This design was run with a modified .lib file in place of the original IHP SG13G2 PDK's. Gate delays, capacitances and power were changed (see the excerpt below), so these are not the results of the original IHP SG13G2. The PDK's .lef, .gds and wire RC files are unchanged.

### src/rtl/pipe_ctrl.sv
// rtl/pipe_ctrl.sv - pipelined MIPS control: ID decode, ID/EX..MEM/WB control bundle, hazards, MDU busy counter.
// Optional multiply/divide support is compiled in when CTRL_MDU_EN is defined.
module pipe_ctrl #(
  parameter int MDU_LATENCY = 32,
  parameter int CNT_W = $clog2(MDU_LATENCY + 1)
) (
  input  logic       clk,
  input  logic       rst,
  input  logic [5:0] op,
  input  logic [5:0] funct,
  input  logic [4:0] rs,
  input  logic [4:0] rt,
  input  logic [4:0] rd,
  input  logic       zero,
  output logic       id_stall,
  output logic       if_flush,
  output logic [1:0] s_npc,
  output logic [3:0] ex_aluop,
  output logic       ex_s_a,
  output logic       ex_s_b,
  output logic       ex_s_ext,
  output logic       ex_mdu_start,
  output logic       mem_write,
  output logic       wb_reg_write,
  output logic [1:0] wb_s_data_write,
  output logic [4:0] wb_num_write,
  output logic       mdu_busy
);

  localparam logic [3:0] ALU_ADD = 4'd1, ALU_SUB = 4'd2, ALU_AND = 4'd3, ALU_OR = 4'd4,
                         ALU_SLT = 4'd5, ALU_SLL = 4'd6, ALU_LUI = 4'd7;

  if (MDU_LATENCY < 1 || CNT_W < 1) begin : g_cfg_check
    $error("pipe_ctrl: MDU_LATENCY must be at least 1");
  end

  logic [3:0] dec_aluop;
  logic       dec_s_a, dec_s_b, dec_s_ext, dec_mw, dec_wr;
  logic [1:0] dec_sd, dec_npc;
  logic [4:0] dec_num;
  logic       use_rs, use_rt, is_br;
  logic       load_use, br_haz, mdu_haz, stall;

  logic [3:0] ex_aluop_q, ex_aluop_d;
  logic       ex_s_a_q, ex_s_a_d, ex_s_b_q, ex_s_b_d, ex_s_ext_q, ex_s_ext_d;
  logic       ex_mw_q, ex_mw_d, ex_rw_q, ex_rw_d;
  logic [1:0] ex_sd_q, ex_sd_d;
  logic [4:0] ex_num_q, ex_num_d;
  logic       mem_mw_q, mem_mw_d, mem_rw_q, mem_rw_d;
  logic [1:0] mem_sd_q, mem_sd_d;
  logic [4:0] mem_num_q, mem_num_d;
  logic       wb_rw_q, wb_rw_d;
  logic [1:0] wb_sd_q, wb_sd_d;
  logic [4:0] wb_num_q, wb_num_d;

`ifdef CTRL_MDU_EN
  localparam logic [3:0] ALU_MFHI = 4'd8, ALU_MFLO = 4'd9;
  logic             dec_mdu, is_mf;
  logic             ex_mdu_q, ex_mdu_d;
  logic [CNT_W-1:0] cnt_q, cnt_d;
`endif

  always_comb begin
    dec_aluop = 4'd0;
    dec_s_a   = 1'b0;
    dec_s_b   = 1'b0;
    dec_s_ext = 1'b0;
    dec_mw    = 1'b0;
    dec_wr    = 1'b0;
    dec_sd    = 2'd0;
    dec_npc   = 2'd0;
    dec_num   = 5'd0;
    use_rs    = 1'b0;
    use_rt    = 1'b0;
    is_br     = 1'b0;
`ifdef CTRL_MDU_EN
    dec_mdu   = 1'b0;
    is_mf     = 1'b0;
`endif
    case (op)
      6'h00: begin
        use_rs  = 1'b1;
        use_rt  = 1'b1;
        dec_num = rd;
        case (funct)
          6'h20, 6'h21: begin dec_aluop = ALU_ADD; dec_wr = 1'b1; end
          6'h23:        begin dec_aluop = ALU_SUB; dec_wr = 1'b1; end
          6'h24:        begin dec_aluop = ALU_AND; dec_wr = 1'b1; end
          6'h25:        begin dec_aluop = ALU_OR;  dec_wr = 1'b1; end
          6'h2A:        begin dec_aluop = ALU_SLT; dec_wr = 1'b1; end
          6'h00:        begin dec_aluop = ALU_SLL; dec_wr = 1'b1; use_rs = 1'b0; end
          6'h08:        begin dec_npc = 2'd2; is_br = 1'b1; end
`ifdef CTRL_MDU_EN
          6'h18, 6'h19, 6'h1A, 6'h1B: dec_mdu = 1'b1;
          6'h10:        begin dec_aluop = ALU_MFHI; dec_wr = 1'b1; is_mf = 1'b1; end
          6'h12:        begin dec_aluop = ALU_MFLO; dec_wr = 1'b1; is_mf = 1'b1; end
`endif
          default:      begin use_rs = 1'b0; use_rt = 1'b0; end
        endcase
      end
      6'h02: dec_npc = 2'd1;
      6'h03: begin
        dec_aluop = ALU_ADD; dec_s_a = 1'b1; dec_wr = 1'b1;
        dec_num = 5'd31; dec_sd = 2'd2; dec_npc = 2'd1;
      end
      6'h04: begin
        dec_aluop = ALU_SUB; dec_s_ext = 1'b1; use_rs = 1'b1; use_rt = 1'b1; is_br = 1'b1;
        dec_npc = zero ? 2'd3 : 2'd0;
      end
      6'h08, 6'h09: begin
        dec_aluop = ALU_ADD; dec_s_b = 1'b1; dec_s_ext = 1'b1; dec_wr = 1'b1;
        dec_num = rt; use_rs = 1'b1;
      end
      6'h0C: begin dec_aluop = ALU_AND; dec_s_b = 1'b1; dec_wr = 1'b1; dec_num = rt; use_rs = 1'b1; end
      6'h0D: begin dec_aluop = ALU_OR;  dec_s_b = 1'b1; dec_wr = 1'b1; dec_num = rt; use_rs = 1'b1; end
      6'h0F: begin dec_aluop = ALU_LUI; dec_s_b = 1'b1; dec_wr = 1'b1; dec_num = rt; end
      6'h23: begin
        dec_aluop = ALU_ADD; dec_s_b = 1'b1; dec_s_ext = 1'b1; dec_wr = 1'b1;
        dec_sd = 2'd1; dec_num = rt; use_rs = 1'b1;
      end
      6'h2B: begin
        dec_aluop = ALU_ADD; dec_s_b = 1'b1; dec_s_ext = 1'b1; dec_mw = 1'b1;
        use_rs = 1'b1; use_rt = 1'b1;
      end
      default: ;
    endcase
    // Writes to $0 are dropped; non-writing slots carry register number 0.
    if (dec_num == 5'd0) dec_wr = 1'b0;
    if (!dec_wr) dec_num = 5'd0;
  end

  always_comb begin
    load_use = (ex_sd_q == 2'd1) &&
               ((use_rs && rs != 5'd0 && rs == ex_num_q) ||
                (use_rt && rt != 5'd0 && rt == ex_num_q));
    br_haz   = is_br &&
               ((use_rs && ((ex_rw_q && rs == ex_num_q) || (mem_sd_q == 2'd1 && rs == mem_num_q))) ||
                (use_rt && ((ex_rw_q && rt == ex_num_q) || (mem_sd_q == 2'd1 && rt == mem_num_q))));
`ifdef CTRL_MDU_EN
    mdu_haz  = (dec_mdu || is_mf) && (cnt_q != '0);
`else
    mdu_haz  = 1'b0;
`endif
    stall    = ~rst & (load_use | br_haz | mdu_haz);
  end

  assign id_stall = stall;
  assign s_npc    = (stall || rst) ? 2'd0 : dec_npc;
  assign if_flush = (s_npc != 2'd0);

  always_comb begin
    ex_aluop_d = stall ? 4'd0 : dec_aluop;
    ex_s_a_d   = ~stall & dec_s_a;
    ex_s_b_d   = ~stall & dec_s_b;
    ex_s_ext_d = ~stall & dec_s_ext;
    ex_mw_d    = ~stall & dec_mw;
    ex_rw_d    = ~stall & dec_wr;
    ex_sd_d    = stall ? 2'd0 : dec_sd;
    ex_num_d   = stall ? 5'd0 : dec_num;
    mem_mw_d   = ex_mw_q;
    mem_rw_d   = ex_rw_q;
    mem_sd_d   = ex_sd_q;
    mem_num_d  = ex_num_q;
    wb_rw_d    = mem_rw_q;
    wb_sd_d    = mem_sd_q;
    wb_num_d   = mem_num_q;
  end

  always_ff @(posedge clk or posedge rst) begin
    if (rst) begin
      ex_aluop_q <= 4'd0;
      ex_s_a_q   <= 1'b0;
      ex_s_b_q   <= 1'b0;
      ex_s_ext_q <= 1'b0;
      ex_mw_q    <= 1'b0;
      ex_rw_q    <= 1'b0;
      ex_sd_q    <= 2'd0;
      ex_num_q   <= 5'd0;
      mem_mw_q   <= 1'b0;
      mem_rw_q   <= 1'b0;
      mem_sd_q   <= 2'd0;
      mem_num_q  <= 5'd0;
      wb_rw_q    <= 1'b0;
      wb_sd_q    <= 2'd0;
      wb_num_q   <= 5'd0;
    end else begin
      ex_aluop_q <= ex_aluop_d;
      ex_s_a_q   <= ex_s_a_d;
      ex_s_b_q   <= ex_s_b_d;
      ex_s_ext_q <= ex_s_ext_d;
      ex_mw_q    <= ex_mw_d;
      ex_rw_q    <= ex_rw_d;
      ex_sd_q    <= ex_sd_d;
      ex_num_q   <= ex_num_d;
      mem_mw_q   <= mem_mw_d;
      mem_rw_q   <= mem_rw_d;
      mem_sd_q   <= mem_sd_d;
      mem_num_q  <= mem_num_d;
      wb_rw_q    <= wb_rw_d;
      wb_sd_q    <= wb_sd_d;
      wb_num_q   <= wb_num_d;
    end
  end

`ifdef CTRL_MDU_EN
  always_comb begin
    ex_mdu_d = ~stall & dec_mdu;
    cnt_d    = cnt_q;
    if (dec_mdu && !stall) cnt_d = CNT_W'(MDU_LATENCY);
    else if (cnt_q != '0) cnt_d = cnt_q - CNT_W'(1);
  end

  always_ff @(posedge clk or posedge rst) begin
    if (rst) begin
      ex_mdu_q <= 1'b0;
      cnt_q    <= '0;
    end else begin
      ex_mdu_q <= ex_mdu_d;
      cnt_q    <= cnt_d;
    end
  end

  assign ex_mdu_start = ex_mdu_q;
  assign mdu_busy     = (cnt_q != '0);
`else
  assign ex_mdu_start = 1'b0;
  assign mdu_busy     = 1'b0;
`endif

  assign ex_aluop        = ex_aluop_q;
  assign ex_s_a          = ex_s_a_q;
  assign ex_s_b          = ex_s_b_q;
  assign ex_s_ext        = ex_s_ext_q;
  assign mem_write       = mem_mw_q;
  assign wb_reg_write    = wb_rw_q;
  assign wb_s_data_write = wb_sd_q;
  assign wb_num_write    = wb_num_q;

endmodule

### config.mk
export PLATFORM = ihp-sg13g2
export DESIGN_NAME = pipe_ctrl
export DESIGN_NICKNAME = d
export VERILOG_FILES = /design/src/rtl/pipe_ctrl.sv
export SDC_FILE = /design/constraint.sdc
export NUM_CORES = 1
export LEC_CHECK = 0
export ABC_AREA = 0
export BUFFER_PORTS_ARGS = -buffer_cell sg13g2_buf_4
export CORE_MARGIN = 17
export CORE_UTILIZATION = 30
export DETAILED_ROUTE_END_ITERATION = 10
export LIB_FILES = /design/modified/sg13g2_stdcell_typ_1p20V_25C.lib
export PLACE_DENSITY = 0.54
export SLEW_MARGIN = 5
export SYNTH_ARGS = -nofsm -noshare
export SYNTH_HDL_FRONTEND = slang
export SYNTH_SLANG_ARGS = --single-unit
### constraint.sdc
create_clock -name clk -period 1.05 [get_ports clk]
set_input_delay 0.0525 -clock clk [delete_from_list [all_inputs] [get_ports clk]]
set_output_delay 0.0525 -clock clk [all_outputs]
set_load 0.02 [all_outputs]
### ihp-sg13g2_excerpts/config.mk
# Some lines of ihp-sg13g2/config.mk
# The design's config.mk overrides what is set with ?=.
export DONT_USE_CELLS += \
sg13g2_lgcp_1 \
sg13g2_sighold \
sg13g2_slgcp_1 \
sg13g2_dfrbp_2
export MIN_ROUTING_LAYER    ?= Metal2
export MAX_ROUTING_LAYER    ?= Metal5
### ihp-sg13g2_excerpts/tech.lef
# Some lines of ihp-sg13g2/lef/sg13g2_tech.lef
LAYER Metal1
  TYPE ROUTING ;
  DIRECTION HORIZONTAL ;
  PITCH 0.42 ;
  WIDTH 0.16 ;
END Metal1
LAYER Metal2
  TYPE ROUTING ;
  DIRECTION VERTICAL ;
  PITCH 0.48 ;
  WIDTH 0.20 ;
END Metal2
LAYER Metal3
  TYPE ROUTING ;
  DIRECTION HORIZONTAL ;
  PITCH 0.42 ;
  WIDTH 0.20 ;
END Metal3
LAYER Metal4
  TYPE ROUTING ;
  DIRECTION VERTICAL ;
  PITCH 0.48 ;
  WIDTH 0.20 ;
END Metal4
LAYER Metal5
  TYPE ROUTING ;
  DIRECTION HORIZONTAL ;
  PITCH 0.42 ;
  WIDTH 0.20 ;
END Metal5
# Some lines of ihp-sg13g2/lef/sg13g2_stdcell.lef
SITE CoreSite
  CLASS CORE ;
  SIZE 0.48 BY 3.78 ;
END CoreSite
### ihp-sg13g2_excerpts/setRC.tcl
# Some lines of ihp-sg13g2/setRC.tcl
# Resistance in kohm and capacitance in pF, per um of wire. Final timing uses extracted values instead.
set_layer_rc -layer Metal2 -resistance 2.53519E-03 -capacitance 1.69121E-04
set_layer_rc -layer Metal3 -resistance 1.54329E-03 -capacitance 1.82832E-04
set_layer_rc -layer Metal4 -resistance 6.31424E-04 -capacitance 1.66454E-04
set_layer_rc -layer Metal5 -resistance 6.84051E-04 -capacitance 8.57431E-05
set_wire_rc -signal -resistance 2.07259E-03 -capacitance 1.73072E-04
set_wire_rc -clock -resistance 2.48603E-03 -capacitance 1.44812E-04
### ihp-sg13g2_excerpts/modified/cells.lib
/* modified .lib (not the original values) */
/* Excerpt of the modified library that the flow read. Cells: for some kinds of gate, the type with
   the most instances after synthesis (run 1). Some cells of the worst setup path after layout (run
   1) are included. Some of that path's arcs have their delay table, with only the index points near
   the path's slews and loads. Of an arc's conditions, only those that set its delay on the path are
   kept. The other tables are samples, cut to their first index points. Other cells, attributes and
   tables are omitted. */
/* /design/modified/sg13g2_stdcell_typ_1p20V_25C.lib (modified) */
library (sg13g2_stdcell_typ_1p20V_25C) {
  delay_model : table_lookup;
  capacitive_load_unit (1,pf);
  leakage_power_unit : "1pW";
  time_unit : "1ns";
  voltage_unit : "1V";
  nom_voltage : 1.2;
  power_lut_template (POWER_7x7ds1) {
    variable_1 : input_transition_time;
    variable_2 : total_output_net_capacitance;
  }
  lu_table_template (TIMING_DELAY_7x7ds1) {
    variable_1 : input_net_transition;
    variable_2 : total_output_net_capacitance;
  }
  power_lut_template (passive_POWER_7x1ds1) {
    variable_1 : input_transition_time;
  }
  cell (sg13g2_a21oi_1) {
    area : 9.072;
    cell_leakage_power : 89.2921;
    pin (Y) {
      direction : "output";
      function : "!((A1*A2)+B1)";
    }
    pin (A1) {
      direction : "input";
      capacitance : 0.00325503;
    }
    pin (A2) {
      direction : "input";
      capacitance : 0.00329345;
    }
    pin (B1) {
      direction : "input";
      capacitance : 0.00310855;
    }
  }
  cell (sg13g2_a221oi_1) {
    area : 14.5152;
    pin (Y) {
      direction : "output";
      function : "!((A1*A2)+(B1*B2)+C1)";
      timing () {
        related_pin : "A2";
        timing_sense : negative_unate;
        timing_type : combinational;
        when : "(A1 * B1 * !B2 * !C1)";
        cell_rise (TIMING_DELAY_7x7ds1) {
          index_1 ("0.0186, 0.0966, 0.174");
          index_2 ("0.001, 0.0234");
          values ( \
            "0.110318, 0.295999", \
            "0.138466, 0.325317", \
            "0.157588, 0.347096" \
          );
        }
      }
    }
    pin (A1) {
      direction : "input";
      capacitance : 0.00320387;
    }
    pin (A2) {
      direction : "input";
      capacitance : 0.00324267;
    }
    pin (B1) {
      direction : "input";
      capacitance : 0.00315849;
    }
    pin (B2) {
      direction : "input";
      capacitance : 0.00326224;
    }
    pin (C1) {
      direction : "input";
      capacitance : 0.00308437;
    }
  }
  cell (sg13g2_and2_1) {
    area : 9.072;
    cell_leakage_power : 83.9421;
    pin (X) {
      direction : "output";
      function : "(A*B)";
    }
    pin (A) {
      direction : "input";
      capacitance : 0.00231373;
    }
    pin (B) {
      direction : "input";
      capacitance : 0.00230787;
    }
  }
  cell (sg13g2_and4_1) {
    area : 14.5152;
    pin (X) {
      direction : "output";
      function : "(A*B*C*D)";
      timing () {
        related_pin : "B";
        timing_sense : positive_unate;
        timing_type : combinational;
        cell_fall (TIMING_DELAY_7x7ds1) {
          index_1 ("0.0186, 0.0966, 0.174");
          index_2 ("0.001, 0.0234");
          values ( \
            "0.043487, 0.0798235", \
            "0.0671145, 0.104094", \
            "0.0828148, 0.120868" \
          );
        }
      }
    }
    pin (A) {
      direction : "input";
      capacitance : 0.00215649;
    }
    pin (B) {
      direction : "input";
      capacitance : 0.00227117;
    }
    pin (C) {
      direction : "input";
      capacitance : 0.00226698;
    }
    pin (D) {
      direction : "input";
      capacitance : 0.00227423;
    }
  }
  cell (sg13g2_buf_1) {
    area : 7.2576;
    cell_leakage_power : 78.3251;
    pin (X) {
      direction : "output";
      function : "A";
    }
    pin (A) {
      direction : "input";
      capacitance : 0.0026708;
    }
  }
  cell (sg13g2_buf_4) {
    area : 14.5152;
    pin (X) {
      direction : "output";
      function : "A";
      timing () {
        related_pin : "A";
        timing_sense : positive_unate;
        timing_type : combinational;
        cell_fall (TIMING_DELAY_7x7ds1) {
          index_1 ("0.0186, 0.0966");
          index_2 ("0.001, 0.0936");
          values ( \
            "0.0555757, 0.112715", \
            "0.0888621, 0.146899" \
          );
        }
      }
    }
    pin (A) {
      direction : "input";
      capacitance : 0.00436854;
    }
  }
  cell (sg13g2_dfrbpq_1) {
    area : 48.9888;
    cell_leakage_power : 306.31;
    pin (Q) {
      direction : "output";
      function : "IQ";
      timing () {
        related_pin : "CLK";
        timing_sense : non_unate;
        timing_type : rising_edge;
        cell_rise (TIMING_DELAY_7x7ds1) {
          index_1 ("0.0186, 0.0966, 0.174");
          index_2 ("0.001, 0.0234, 0.039");
          values ( \
            "0.0765929, 0.108562, 0.129787", \
            "0.0950027, 0.127254, 0.148536", \
            "0.10758, 0.139772, 0.161049" \
          );
        }
      }
    }
    pin (CLK) {
      direction : "input";
      capacitance : 0.00249271;
      internal_power () {
        rise_power (passive_POWER_7x1ds1) {
          index_1 ("0.0186, 0.0966");
          values ( \
            "0.00950025, 0.00916803" \
          );
        }
      }
    }
    pin (D) {
      direction : "input";
      capacitance : 0.00127766;
    }
    pin (RESET_B) {
      direction : "input";
      capacitance : 0.00457799;
    }
    ff (IQ,IQN) {
      clear : "RESET_B'";
      clocked_on : "CLK";
      next_state : "D";
    }
  }
  cell (sg13g2_inv_1) {
    area : 5.4432;
    cell_leakage_power : 64.8933;
    pin (Y) {
      direction : "output";
      function : "!(A)";
      timing () {
        related_pin : "A";
        timing_sense : negative_unate;
        timing_type : combinational;
        cell_rise (TIMING_DELAY_7x7ds1) {
          index_1 ("0.0186, 0.0966");
          index_2 ("0.001, 0.0234, 0.039");
          values ( \
            "0.0102824, 0.0424484, 0.0640685", \
            "0.0199167, 0.0636895, 0.086171" \
          );
        }
      }
    }
    pin (A) {
      direction : "input";
      capacitance : 0.00338359;
    }
  }
  cell (sg13g2_mux2_1) {
    area : 18.144;
    cell_leakage_power : 197.071;
    pin (X) {
      direction : "output";
      function : "(!S*A0)+(S*A1)";
      timing () {
        related_pin : "A0";
        timing_sense : positive_unate;
        timing_type : combinational;
        cell_rise (TIMING_DELAY_7x7ds1) {
          index_1 ("0.0186, 0.0966");
          index_2 ("0.001, 0.0234");
          values ( \
            "0.0443246, 0.0839456", \
            "0.0642493, 0.104057" \
          );
        }
      }
    }
    pin (A0) {
      direction : "input";
      capacitance : 0.00286397;
    }
    pin (A1) {
      direction : "input";
      capacitance : 0.00297115;
    }
    pin (S) {
      direction : "input";
      capacitance : 0.00520182;
    }
  }
  cell (sg13g2_nand2_1) {
    area : 7.2576;
    cell_leakage_power : 64.9965;
    pin (Y) {
      direction : "output";
      function : "!(A*B)";
      timing () {
        related_pin : "A";
        timing_sense : negative_unate;
        timing_type : combinational;
        cell_rise (TIMING_DELAY_7x7ds1) {
          index_1 ("0.0186, 0.0966");
          index_2 ("0.001, 0.0234");
          values ( \
            "0.0122677, 0.0469046", \
            "0.023601, 0.069937" \
          );
        }
      }
    }
    pin (A) {
      direction : "input";
      capacitance : 0.00366513;
    }
    pin (B) {
      direction : "input";
      capacitance : 0.00378221;
    }
  }
  cell (sg13g2_nor2_1) {
    area : 7.2576;
    cell_leakage_power : 47.2664;
    pin (Y) {
      direction : "output";
      function : "!(A+B)";
      timing () {
        related_pin : "A";
        timing_sense : negative_unate;
        timing_type : combinational;
        cell_rise (TIMING_DELAY_7x7ds1) {
          index_1 ("0.0186, 0.0966");
          index_2 ("0.001, 0.0234, 0.039");
          values ( \
            "0.0247493, 0.102021, 0.154991", \
            "0.0387103, 0.120384, 0.173531" \
          );
        }
      }
      internal_power () {
        related_pin : "B";
        rise_power (POWER_7x7ds1) {
          index_1 ("0.0186, 0.0966");
          index_2 ("0.001, 0.0234, 0.039");
          values ( \
            "0.00223291, 0.00265055, 0.00265306", \
            "0.00214952, 0.00239736, 0.00243286" \
          );
        }
      }
    }
    pin (A) {
      direction : "input";
      capacitance : 0.00392248;
    }
    pin (B) {
      direction : "input";
      capacitance : 0.00376559;
    }
  }
  cell (sg13g2_o21ai_1) {
    area : 9.072;
    cell_leakage_power : 127.906;
    pin (Y) {
      direction : "output";
      function : "!((A1+A2)*B1)";
      timing () {
        related_pin : "A1";
        timing_sense : negative_unate;
        timing_type : combinational;
        cell_fall (TIMING_DELAY_7x7ds1) {
          index_1 ("0.0966, 0.174, 0.3294");
          index_2 ("0.001, 0.0234, 0.039");
          values ( \
            "0.0395346, 0.0953397, 0.130537", \
            "0.0485384, 0.111401, 0.147989", \
            "0.0601938, 0.137456, 0.178174" \
          );
        }
      }
    }
    pin (A1) {
      direction : "input";
      capacitance : 0.00401214;
    }
    pin (A2) {
      direction : "input";
      capacitance : 0.00397531;
    }
    pin (B1) {
      direction : "input";
      capacitance : 0.00381946;
    }
  }
  cell (sg13g2_or2_1) {
    area : 9.072;
    cell_leakage_power : 104.554;
    pin (X) {
      direction : "output";
      function : "(A+B)";
    }
    pin (A) {
      direction : "input";
      capacitance : 0.00259219;
    }
    pin (B) {
      direction : "input";
      capacitance : 0.00241198;
    }
  }
  cell (sg13g2_or3_2) {
    area : 14.5152;
    pin (X) {
      direction : "output";
      function : "(A+B+C)";
      timing () {
        related_pin : "B";
        timing_sense : positive_unate;
        timing_type : combinational;
        cell_fall (TIMING_DELAY_7x7ds1) {
          index_1 ("0.0186, 0.0966");
          index_2 ("0.001, 0.0468");
          values ( \
            "0.136292, 0.212685", \
            "0.160398, 0.237066" \
          );
        }
      }
    }
    pin (A) {
      direction : "input";
      capacitance : 0.00271497;
    }
    pin (B) {
      direction : "input";
      capacitance : 0.00264762;
    }
    pin (C) {
      direction : "input";
      capacitance : 0.00251655;
    }
  }
  cell (sg13g2_or4_1) {
    area : 14.5152;
    pin (X) {
      direction : "output";
      function : "(A+B+C+D)";
      timing () {
        related_pin : "C";
        timing_sense : positive_unate;
        timing_type : combinational;
        cell_fall (TIMING_DELAY_7x7ds1) {
          index_1 ("0.0186, 0.0966, 0.174");
          index_2 ("0.001, 0.0234");
          values ( \
            "0.13964, 0.212417", \
            "0.161167, 0.23448", \
            "0.179114, 0.253145" \
          );
        }
      }
    }
    pin (A) {
      direction : "input";
      capacitance : 0.00271724;
    }
    pin (B) {
      direction : "input";
      capacitance : 0.00262201;
    }
    pin (C) {
      direction : "input";
      capacitance : 0.00258761;
    }
    pin (D) {
      direction : "input";
      capacitance : 0.0025014;
    }
  }
  cell (sg13g2_tielo) {
    area : 7.2576;
    cell_leakage_power : 35.2873;
    pin (L_LO) {
      direction : "output";
      function : "0";
    }
  }
  cell (sg13g2_xor2_1) {
    area : 14.5152;
    cell_leakage_power : 171.88;
    pin (X) {
      direction : "output";
      function : "(A^B)";
      timing () {
        related_pin : "A";
        timing_sense : non_unate;
        timing_type : combinational;
        cell_rise (TIMING_DELAY_7x7ds1) {
          index_1 ("0.0186, 0.0966");
          index_2 ("0.001, 0.0234, 0.039");
          values ( \
            "0.0287758, 0.0934268, 0.137706", \
            "0.0427964, 0.109646, 0.154069" \
          );
        }
      }
      internal_power () {
        related_pin : "B";
        rise_power (POWER_7x7ds1) {
          index_1 ("0.0186, 0.0966, 0.174");
          index_2 ("0.001, 0.0234, 0.039");
          values ( \
            "0.00823792, 0.00775252, 0.00750157", \
            "0.00743004, 0.00736568, 0.00720354", \
            "0.0072496, 0.00727415, 0.00715516" \
          );
        }
      }
    }
    pin (A) {
      direction : "input";
      capacitance : 0.00626234;
    }
    pin (B) {
      direction : "input";
      capacitance : 0.00559781;
    }
  }
}
Results with the modified .lib:
# Cells and area after synthesis (run 1), for the excerpt's cell types
synth_cells_by_type:
  columns: ["lib_cell", "n", "total_area_um2"]
  rows:
  - ["dfrbpq_1", 31, 1518.7]
  - ["nor2_1", 21, 152.4]
  - ["xor2_1", 20, 290.3]
  - ["o21ai_1", 16, 145.2]
  - ["and2_1", 13, 117.9]
  - ["nand2_1", 13, 94.3]
  - ["inv_1", 12, 65.3]
  - ["a21oi_1", 10, 90.7]
  - ["or2_1", 8, 72.6]
  - ["a221oi_1", 6, 87.1]
  - ["buf_1", 6, 43.5]
  - ["or4_1", 3, 43.5]
  - ["and4_1", 2, 29.0]
  - ["mux2_1", 1, 18.1]
  - ["buf_4", 1, 14.5]
  - ["or3_2", 1, 14.5]
  - ["tielo", 1, 7.3]
  - ["types not in the excerpt (15)", 60, 649.3]
  - ["total", 225, 3454.4]

# Cell delays on the worst setup path of the routed design (run 1)
# Loads are pin plus wire capacitance. Wire resistance can move a delay away from a plain table lookup.
layout_launch:
  kind: "input-to-output"
  input_arrival_ns: 0.0525
layout_path_arcs:
  columns: ["lib_cell", "pins", "edges", "input_wire_delay_ns", "input_transition_ns", "fanout", "output_load_pF", "cell_delay_ns", "out_arrival_ns"]
  rows:
  - ["buf_4", "A->X", "fall->fall", 0.0000, 0.0001, 7, 0.0372, 0.0695, 0.1221]
  - ["or3_2", "B->X", "fall->fall", 0.0006, 0.0367, 2, 0.0066, 0.1512, 0.2738]
  - ["or4_1", "C->X", "fall->fall", 0.0000, 0.0386, 3, 0.0135, 0.1857, 0.4596]
  - ["a221oi_1", "A2->Y", "fall->rise", 0.0002, 0.0632, 2, 0.0131, 0.2269, 0.6866]
  - ["o21ai_1", "A1->Y", "rise->fall", 0.0002, 0.2069, 3, 0.0103, 0.0784, 0.7652]
  - ["and4_1", "B->X", "fall->fall", 0.0001, 0.0519, 1, 0.0075, 0.0641, 0.8294]
  - ["buf_4", "A->X", "fall->fall", 0.0001, 0.0228, 1, 0.0236, 0.0712, 0.9007]
layout_path_end:
  arrival_ns: 0.9010
  required_ns: 0.9975
  path_slack_ns: 0.0965

Results with the modified .lib:
==> flow_summary_export.csv, run 1 <==
group,metric,value,unit
floorplan,core,0.0109,mm²
sta,fin_ws,0.0965,ns
cts,cts_resized,0,
cts,cts_root_buffer,"buf_4",
floorplan,die_y,141,µm
cells_and_area,final_common_cell,"buf_4",
detailed_routing,drt-total-wl,7490,µm
cts,cts.sinks,31,
global_route,grt_pass1_wl,11900,µm
cells_and_area,multi_input_area,0.00174,mm²
detailed_routing,wl_per_cell,25.6,µm
global_route,first_global_vias,1832,
sta,rsz0062_at_grt,"false",
critical_path,critPathLaunchType,"input pin",
synth,syn_area_per_cell,15.4,µm²
power_and_ir_drop,p_switching,0.415,mW
placement,place_ws,0.0534,ns
detailed_routing,avgViaCountPerCell,5.77,
sta,post-route-period-util,0.908,
detailed_routing,ant_nets,0,
cells_and_area,num_antenna_cells,0,
global_route,grt_overflow,0,
cts,clk_pin_slew,0.03,ns
sta,slew_headroom,0.835,
power_and_ir_drop,p_comb_frac,0.131,
cells_and_area,seq_area,0.00152,mm²
cells_and_area,layout_common_cells,"buf_4 (58), dfrbpq_1 (31), nor2_1 (21)",
cts,cts_setup_buffers,0,
floorplan,dieWidth,141,µm
sta,drv_fanout,0,
power_and_ir_drop,clockPowerShare,0.239,
power_and_ir_drop,power.density,514,mW/mm²
cts,htree_levels,3,
placement,gp_congestion,0.492,
detailed_routing,num_vias,1684,
critical_path,path_max_fanout,7,
detailed_routing,drt-pass1-iter-count,4,
sta,whs,0.0307,ns
cells_and_area,areaGrowthSynthToFinish,25.1,%
synth,netlist_area,0.00345,mm²
cts,cts_hold_buf,0,
synth,ys_ff_latch,31,
status,status,"finished, final reports clean",
sta,finalClockSkew,0.00249,ns
global_route,grt_use_total,0.0541,
power_and_ir_drop,p_int,1.81,mW
cells_and_area,drive_above_1_share,0.209,
cells_and_area,nFillCells,707,
cts,clk_path_buf_depth,2,
floorplan,n_tap_cell,0,
global_route,grt_start_max_net_pins,9,
sta,fmaxAchievable,1050,MHz
synth,synth_top_area_cell,"dfrbpq_1",
critical_path,end_kind,"output pin",
floorplan,row_count,27,
global_route,grt_antenna_before_repair,0,
placement,hpwlAfterDp,6320,µm
critical_path,critPathKind,"input pin to output pin",
sta,setup_tns,0,ns
sta,tightest_slew,0.413,ns
worst_hold_path,min_path_type,"input pin to register",
synth,synth.area.top_cells,"dfrbpq_1 (44%), xor2_1 (8.4%), nor2_1 (4.4%)",
synth,yosys_warnings,1,
power_and_ir_drop,total_power,2.22,mW
sta,setup_violations,0,
power_and_ir_drop,switching_share,0.187,
power_and_ir_drop,vdd_drop_max,0.00603,V
job,cap_viol_max_count,0,
sta,fin_crit,0.953,ns
sta,finalHoldViolCount,0,
critical_path,cp.required,1.00,ns
detailed_routing,drc,0,
synth,ys_types,32,
cts,cts_made_buffers,9,
synth,yosysTopAreaCellShare,0.440,
placement,place.port_buffers,48,
cts,clk_latency,0.19,ns
sta,slew_viol_final,0,
cts,cts_tree,"done",
power_and_ir_drop,power.leakage,267,nW
cells_and_area,fin_nets,323,
cells_and_area,finish.utilization,0.397,
detailed_routing,first_iter_violations,93,
floorplan,top_level_ports,52,
critical_path,critical_path_arrival,0.90,ns
synth,synthCells,225,
synth,yosysSeqAreaShare,0.440,
floorplan,dieArea,0.0200,mm²
floorplan,initial_core_util,0.318,
power_and_ir_drop,p_seq_frac,0.630,
-- final cells by class --
type | count | share of cell area
Clock buffer | 10 | 0.0319
Tie cell | 3 | 0.00504
Multi-Input combinational cell | 170 | 0.403
Sequential cell | 31 | 0.352
Inverter | 12 | 0.0151
Timing Repair Buffer | 66 | 0.194
-- cell families (layout without fill, tap and decap cells) --
group	after synthesis	in the layout	synth area share
buf+inv	23	88	0.0546
flops	31	31	0.440
mux	1	1	0.00525
xor+xnor	22	22	0.0924
other cells	1	3	0.00210
simple gates	106	106	0.283
compound gates	41	41	0.123
-- synth_stat cells, drive strengths merged --
master and n:
a21o 2, or2 8, nand2 13, and4 3, a22oi 7, o21ai 16
nor2 21, or4 3, nand3 5, dfrbpq 31, nor4 8, inv 12
buf 11, and2 13, nand3b 3, nand2b 8, nor2b 4, nand4 1
xor2 20, mux2 1, nor3 12, or3 2, a21oi 10, tielo 1
a221oi 6, and3 2, xnor2 2
-- metrics by stage --
stage | area, µm² | instances
global placement | 4170 | 281
floorplan | 3470 | 227
detailed placement | 4170 | 281
CTS | 4310 | 291
finish | 4320 | 292
global route | 4320 | 292
-- worst paths after layout --
path	start	endpoint	slack (ns)	cells after the start
min in group asynchronous	rst	ex_sd_q[0]$_DFF_PP0_	0.14	3
worst max-delay path	op[3]	s_npc[1]	0.1	7
max in group asynchronous	rst	mem_num_q[3]$_DFF_PP0_	0.68	4
worst max register to register	ex_num_q[4]$_DFF_PP0_	ex_aluop[1]$_DFF_PP0_	0.22	8
worst min-delay path	op[4]	ex_sd_q[0]$_DFF_PP0_	0.03	3
worst min register to register	mem_rw_q$_DFF_PP0_	wb_reg_write$_DFF_PP0_	0.09	0
-- flip-flops by register name (all words and copies together), names as in the netlist --
name             count
ex_aluop             3
ex_mw_q              1
ex_num_q             5
ex_rw_q              1
ex_s_a               1
ex_s_b               1
ex_s_ext             1
ex_sd_q              1
mem_num_q            5
mem_rw_q             1
mem_sd_q             2
mem_write            1
wb_num_write         5
wb_reg_write         1
wb_s_data_write      2
-- power by group through the flow --
stage | logic [mW] | registers (mW) | clock network [mW]
6_report | 0.291 | 1.40 | 0.531
5_1_grt | 0.320 | 1.40 | 0.604
4_1_cts | 0.292 | 1.40 | 0.551
3_5_place_dp | 0.291 | 1.41 | 0
3_3_place_gp | 0.291 | 1.41 | 0
2_1_floorplan | 0.156 | 1.42 | 0
-- layer usage --
| layer | GRT usage | up-vias | wire, µm |
|---|---|---|---|
| Metal1 | - | 935 | - |
| Metal2 | 0.137 | 725 | 4100 |
| Metal3 | 0.0849 | 24 | 3290 |
| Metal4 | 0 | 0 | 101 |
| Metal5 | 0 | - | 0 |
-- critical path, cell delays in order --
cell,delay (ns)
buf_4,0.07
or3_2,0.15
or4_1,0.19
a221oi_1,0.23
o21ai_1,0.08
and4_1,0.06
buf_4,0.07
(Power assumes the default switching activity.)
==> inputs of run 2 (changes only) <==
CTS_CLUSTER_SIZE = 5   (was not set)
GPL_TIMING_DRIVEN = 0   (was not set)
Results with the modified .lib:
==> run 2 against run 1 <==
Non-clock buffer count increased by 23. Routed wire length grew 7.6%. Critical path depth increased by 6. Via count grew 9.1%. Critical path type unchanged.
==> flow_summary_export.csv, run 2 (synthesis results as in run 1) <==
group,metric,value,unit
detailed_routing,num_vias,1838,
cells_and_area,num_antenna_cells,0,
detailed_routing,first_iter_violations,78,
critical_path,cp.required,1.00,ns
cells_and_area,fin_nets,346,
power_and_ir_drop,power.density,484,mW/mm²
critical_path,path_max_fanout,8,
floorplan,die_y,141,µm
cts,cts_tree,"done",
cts,clk_latency,0.19,ns
placement,place.port_buffers,45,
floorplan,core,0.0109,mm²
detailed_routing,drc,0,
placement,hpwlAfterDp,6360,µm
sta,finalHoldViolCount,0,
sta,drv_fanout,0,
global_route,grt_use_total,0.0567,
detailed_routing,drt-pass1-iter-count,4,
floorplan,dieWidth,141,µm
cts,cts_made_buffers,9,
global_route,first_global_vias,1929,
cts,htree_levels,3,
critical_path,critPathLaunchType,"input pin",
global_route,grt_start_max_net_pins,9,
power_and_ir_drop,vdd_drop_max,0.00995,V
floorplan,top_level_ports,52,
global_route,grt_overflow,0,
worst_hold_path,min_path_type,"input pin to register",
cells_and_area,areaGrowthSynthToFinish,35.6,%
sta,post-route-period-util,0.978,
sta,finalClockSkew,0.00265,ns
cells_and_area,final_common_cell,"buf_4",
detailed_routing,ant_nets,0,
sta,tightest_slew,0.192,ns
detailed_routing,wl_per_cell,25.6,µm
cts,cts.sinks,31,
sta,slew_viol_final,0,
power_and_ir_drop,power.leakage,256,nW
global_route,grt_antenna_before_repair,0,
cts,cts_root_buffer,"buf_4",
detailed_routing,drt-total-wl,8060,µm
sta,setup_tns,0,ns
detailed_routing,route.layer.metal2.wl,4400,µm
cells_and_area,layout_common_cells,"buf_4 (54), buf_1 (33), dfrbpq_1 (31)",
placement,gp_congestion,0.489,
cts,clk_pin_slew,0.03,ns
critical_path,critical_path_arrival,0.97,ns
sta,setup_violations,0,
critical_path,end_kind,"output pin",
floorplan,row_count,27,
sta,fin_ws,0.0236,ns
critical_path,reg2reg_slack,0.24,ns
job,cap_viol_max_count,0,
floorplan,n_tap_cell,0,
sta,rsz0062_at_grt,"true",
floorplan,dieArea,0.0200,mm²
global_route,grt_pass1_wl,12500,µm
floorplan,initial_core_util,0.318,
sta,slew_headroom,0.924,
critical_path,critPathKind,"input pin to output pin",
sta,fin_crit,1.03,ns
detailed_routing,metal3_length,3430,µm
cells_and_area,drive_above_1_share,0.235,
cts,clk_path_buf_depth,2,
detailed_routing,avgViaCountPerCell,5.83,
placement,place_ws,-0.307,ns
sta,fmaxAchievable,974,MHz
status,status,"finished, final reports clean",
detailed_routing,metal4_length,224,µm
-- run 2: cell types whose count changed in the layout (fill, tap and decap cells not counted), moves of 2 or more --
cell / previous run / this run
buf_2: 1 / 4
buf_8: 0 / 5
nor4_1: 8 / 5
buf_4: 58 / 54
nor4_2: 0 / 3
buf_1: 17 / 33
buf_16: 0 / 2
-- run 2: path summary, 6_finish.rpt --
path / start / to / cells after the start
worst max-delay path: op[4] / id_stall / 13
worst min-delay path: op[4] / ex_s_ext$_DFF_PP0_ / 3
worst max register to register: ex_num_q[0]$_DFF_PP0_ / ex_num_q[1]$_DFF_PP0_ / 9
worst min register to register: ex_mw_q$_DFF_PP0_ / mem_write$_DFF_PP0_ / 0
max in group asynchronous: rst / ex_num_q[0]$_DFF_PP0_ / 4
min in group asynchronous: rst / mem_rw_q$_DFF_PP0_ / 4
-- run 2: critical path: stages --
cell,delay (ns)
buf_8,0.06
buf_8,0.07
or2_1,0.11
buf_1,0.08
buf_1,0.07
buf_1,0.06
buf_1,0.09
nor2_2,0.06
o21ai_1,0.08
nor4_2,0.12
nor2_1,0.04
nand2_2,0.03
buf_8,0.06
-- run 2: through the flow --
stage	power, mW	hold WS, ns	instance area (µm²)	cells	utilization
floorplan	1.57	0.0885	3470	227	-
global placement	1.70	0.0886	4120	272	0.379
global route	2.37	0.00843	4680	315	0.431
finish	2.27	0.0148	4680	315	0.431
CTS	2.28	0.00718	4520	303	0.416
detailed placement	1.71	0.0896	4210	284	0.387
-- run 2: power by group --
group | internal, mW | switching (mW)
combinational | 0.156 | 0.173
sequential | 1.39 | 0.00549
clock | 0.281 | 0.258
total | 1.83 | 0.436
-- run 2: final cells by class --
cell class	count	area [µm²]
inverter	12	65.3
clock buffer	10	138
fill	704	6190
buffer	10	136
multi-input combinational	170	1790
tie	3	21.8
timing repair buffer	79	1010
sequential	31	1520
-- run 2: repair_timing --
item,CTS,global route
setup buffers,12,13
pin swaps,8,11
resized for setup,18,6
setup endpoints to repair,11,8
cloned,0,0
hold endpoints to repair,1,0
hold buffers,1,0
-- run 2: per-layer routing --
metal,part of all wire,GRT usage,vias up
Metal3,0.43,0.0840,34
Metal5,0,0,-
Metal1,-,-,986
Metal2,0.55,0.149,818
Metal4,0.028,0.000930,0
==> inputs of run 3 (changes only) <==
BUFFER_PORTS_ARGS = -buffer_cell sg13g2_buf_2   (was -buffer_cell sg13g2_buf_4)
PLACE_DENSITY = 0.47   (was 0.54)
Results with the modified .lib:
==> run 3 against run 2 <==
Sequential cell count is the same. Final area shrank 4.8%. Core utilization shrank 2.1 points. Fmax grew 0.54%. Largest power group unchanged. Highest routed layer unchanged.
==> flow_summary_export.csv, run 3 (synthesis results as in run 1) <==
group,metric,value,unit
status,status,"finished, final reports clean",
floorplan,row_count,27,
cells_and_area,fin_nets,342,
floorplan,die_y,141,µm
cells_and_area,drive_above_1_share,0.254,
sta,post-route-period-util,0.972,
critical_path,critPathLaunchType,"input pin",
cells_and_area,nFillCells,719,
cts,htree_levels,3,
detailed_routing,avgViaCountPerCell,5.83,
critical_path,cp.required,1.00,ns
cells_and_area,num_antenna_cells,0,
critical_path,critPathKind,"input pin to output pin",
worst_hold_path,min_path_type,"input pin to register",
cells_and_area,stdcell_count,311,
global_route,first_global_vias,1965,
cells_and_area,final_common_cell,"buf_2",
placement,hpwlAfterDp,6360,µm
critical_path,end_kind,"output pin",
sta,fmaxAchievable,980,MHz
detailed_routing,drc,0,
critical_path,critical_path_arrival,0.97,ns
detailed_routing,num_vias,1813,
power_and_ir_drop,vdd_drop_max,0.00891,V
sta,finalHoldViolCount,0,
worst_hold_path,min_to,"ex_s_ext$_DFF_PP0_",
global_route,grt_pass1_wl,12800,µm
detailed_routing,wl_per_cell,26.0,µm
sta,setup_tns,0,ns
global_route,grt_use_total,0.0578,
global_route,grt_antenna_before_repair,0,
global_route,grt_start_max_net_pins,9,
power_and_ir_drop,power.density,507,mW/mm²
worst_hold_path,worstHoldStart,"op[4]",
power_and_ir_drop,power.leakage,263,nW
cts,clk_pin_slew,0.03,ns
detailed_routing,first_iter_violations,77,
critical_path,path_max_fanout,8,
critical_path,reg2reg_slack,0.29,ns
job,cap_viol_max_count,0,
worst_hold_path,hold_path_depth,3,
sta,setup_violations,0,
cells_and_area,seq_area,0.00152,mm²
floorplan,n_tap_cell,0,
cts,clk_path_buf_depth,2,
cts,cts.sinks,31,
placement,place.port_buffers,45,
placement,dp_cells,284,
floorplan,dieWidth,141,µm
critical_path,rr_worst_depth,9,
cells_and_area,multi_input_area,0.00178,mm²
critical_path,r2r-end,"ex_sd_q[0]$_DFF_PP0_",
sta,fin_ws,0.0292,ns
cts,clk_latency,0.20,ns
sta,fin_crit,1.02,ns
sta,tightest_slew,0.208,ns
global_route,grt_overflow,0,
detailed_routing,drt-pass1-iter-count,4,
floorplan,core,0.0109,mm²
cells_and_area,stdcell_area,0.00446,mm²
floorplan,initial_core_util,0.318,
sta,slew_headroom,0.917,
critical_path,r2r-start,"ex_num_q[4]$_DFF_PP0_",
placement,post_dp_cell_area,0.00396,mm²
sta,drv_fanout,0,
placement,gp_congestion,0.510,
sta,rsz0062_at_grt,"true",
floorplan,top_level_ports,52,
cts,cts_root_buffer,"buf_4",
cells_and_area,areaGrowthSynthToFinish,29.0,%
detailed_routing,drt-total-wl,8090,µm
floorplan,dieArea,0.0200,mm²
cts,cts_made_buffers,9,
sta,slew_viol_final,0,
sta,finalClockSkew,0.00436,ns
sta,whs,0.0178,ns
cts,cts_tree,"done",
detailed_routing,ant_nets,0,
cells_and_area,layout_common_cells,"buf_2 (46), dfrbpq_1 (28), buf_1 (27)",
placement,place_ws,-0.371,ns
[run 3: where the power goes]
part / internal [mW] / total, mW / switching, mW
registers: 1.39 / 1.40 / 0.00471
logic: 0.138 / 0.310 / 0.173
clock network: 0.281 / 0.548 / 0.267
total: 1.81 / 2.26 / 0.444
[run 3: area by class of cell]
cell class / count / share of cell area
Buffer: 10 / 0.0256
Multi-Input combinational cell: 170 / 0.399
Inverter: 12 / 0.0147
Clock buffer: 10 / 0.0309
Timing Repair Buffer: 75 / 0.183
Tie cell: 3 / 0.00488
Sequential cell: 31 / 0.342
[run 3: critical path, cell delays in order]
cell and delay [ns]:
buf_8 0.06, buf_16 0.06, or3_2 0.14, or4_1 0.15
a221oi_1 0.13, buf_2 0.10, o21ai_1 0.04, buf_4 0.07
buf_8 0.07, nand2_2 0.02, buf_8 0.06
[run 3: per-layer routing]
| layer | vias to the layer above | global-route usage | routed length [µm] |
|---|---|---|---|
| Metal1 | 975 | - | - |
| Metal5 | - | 0 | 0 |
| Metal3 | 9 | 0.0860 | 3360 |
| Metal2 | 829 | 0.153 | 4710 |
| Metal4 | 0 | 0 | 22 |
[run 3: worst max-delay path by stage]
stage | startpoint | to | slack, ns | cells after the start
6_report | op[1] | id_stall | 0.03 | 11
5_1_grt | ex_num_q[0]$_DFF_PP0_ | s_npc[1] | -0.03 | 9
4_1_cts | op[1] | id_stall | 0.02 | 10
3_5_place_dp | op[1] | id_stall | -0.37 | 10
3_3_place_gp | op[3] | id_stall | -0.14 | 8
2_1_floorplan | op[1] | id_stall | 0.14 | 7
[run 3: per-stage QoR]
| stage | util | total power, mW |
|---|---|---|
| after detailed placement | 0.365 | 1.68 |
| final | 0.410 | 2.26 |
| after global routing | 0.410 | 2.36 |
| after global placement | 0.357 | 1.68 |
| after floorplan | - | 1.57 |
| after CTS | 0.398 | 2.27 |
[run 3: timing repair]
item,4_1_cts,5_1_grt
endpoints found under the setup margin,11,7
gates resized for setup,20,12
endpoints found under the hold margin,1,0
setup buffers,13,7
pin swaps,9,3
hold buffers,1,0
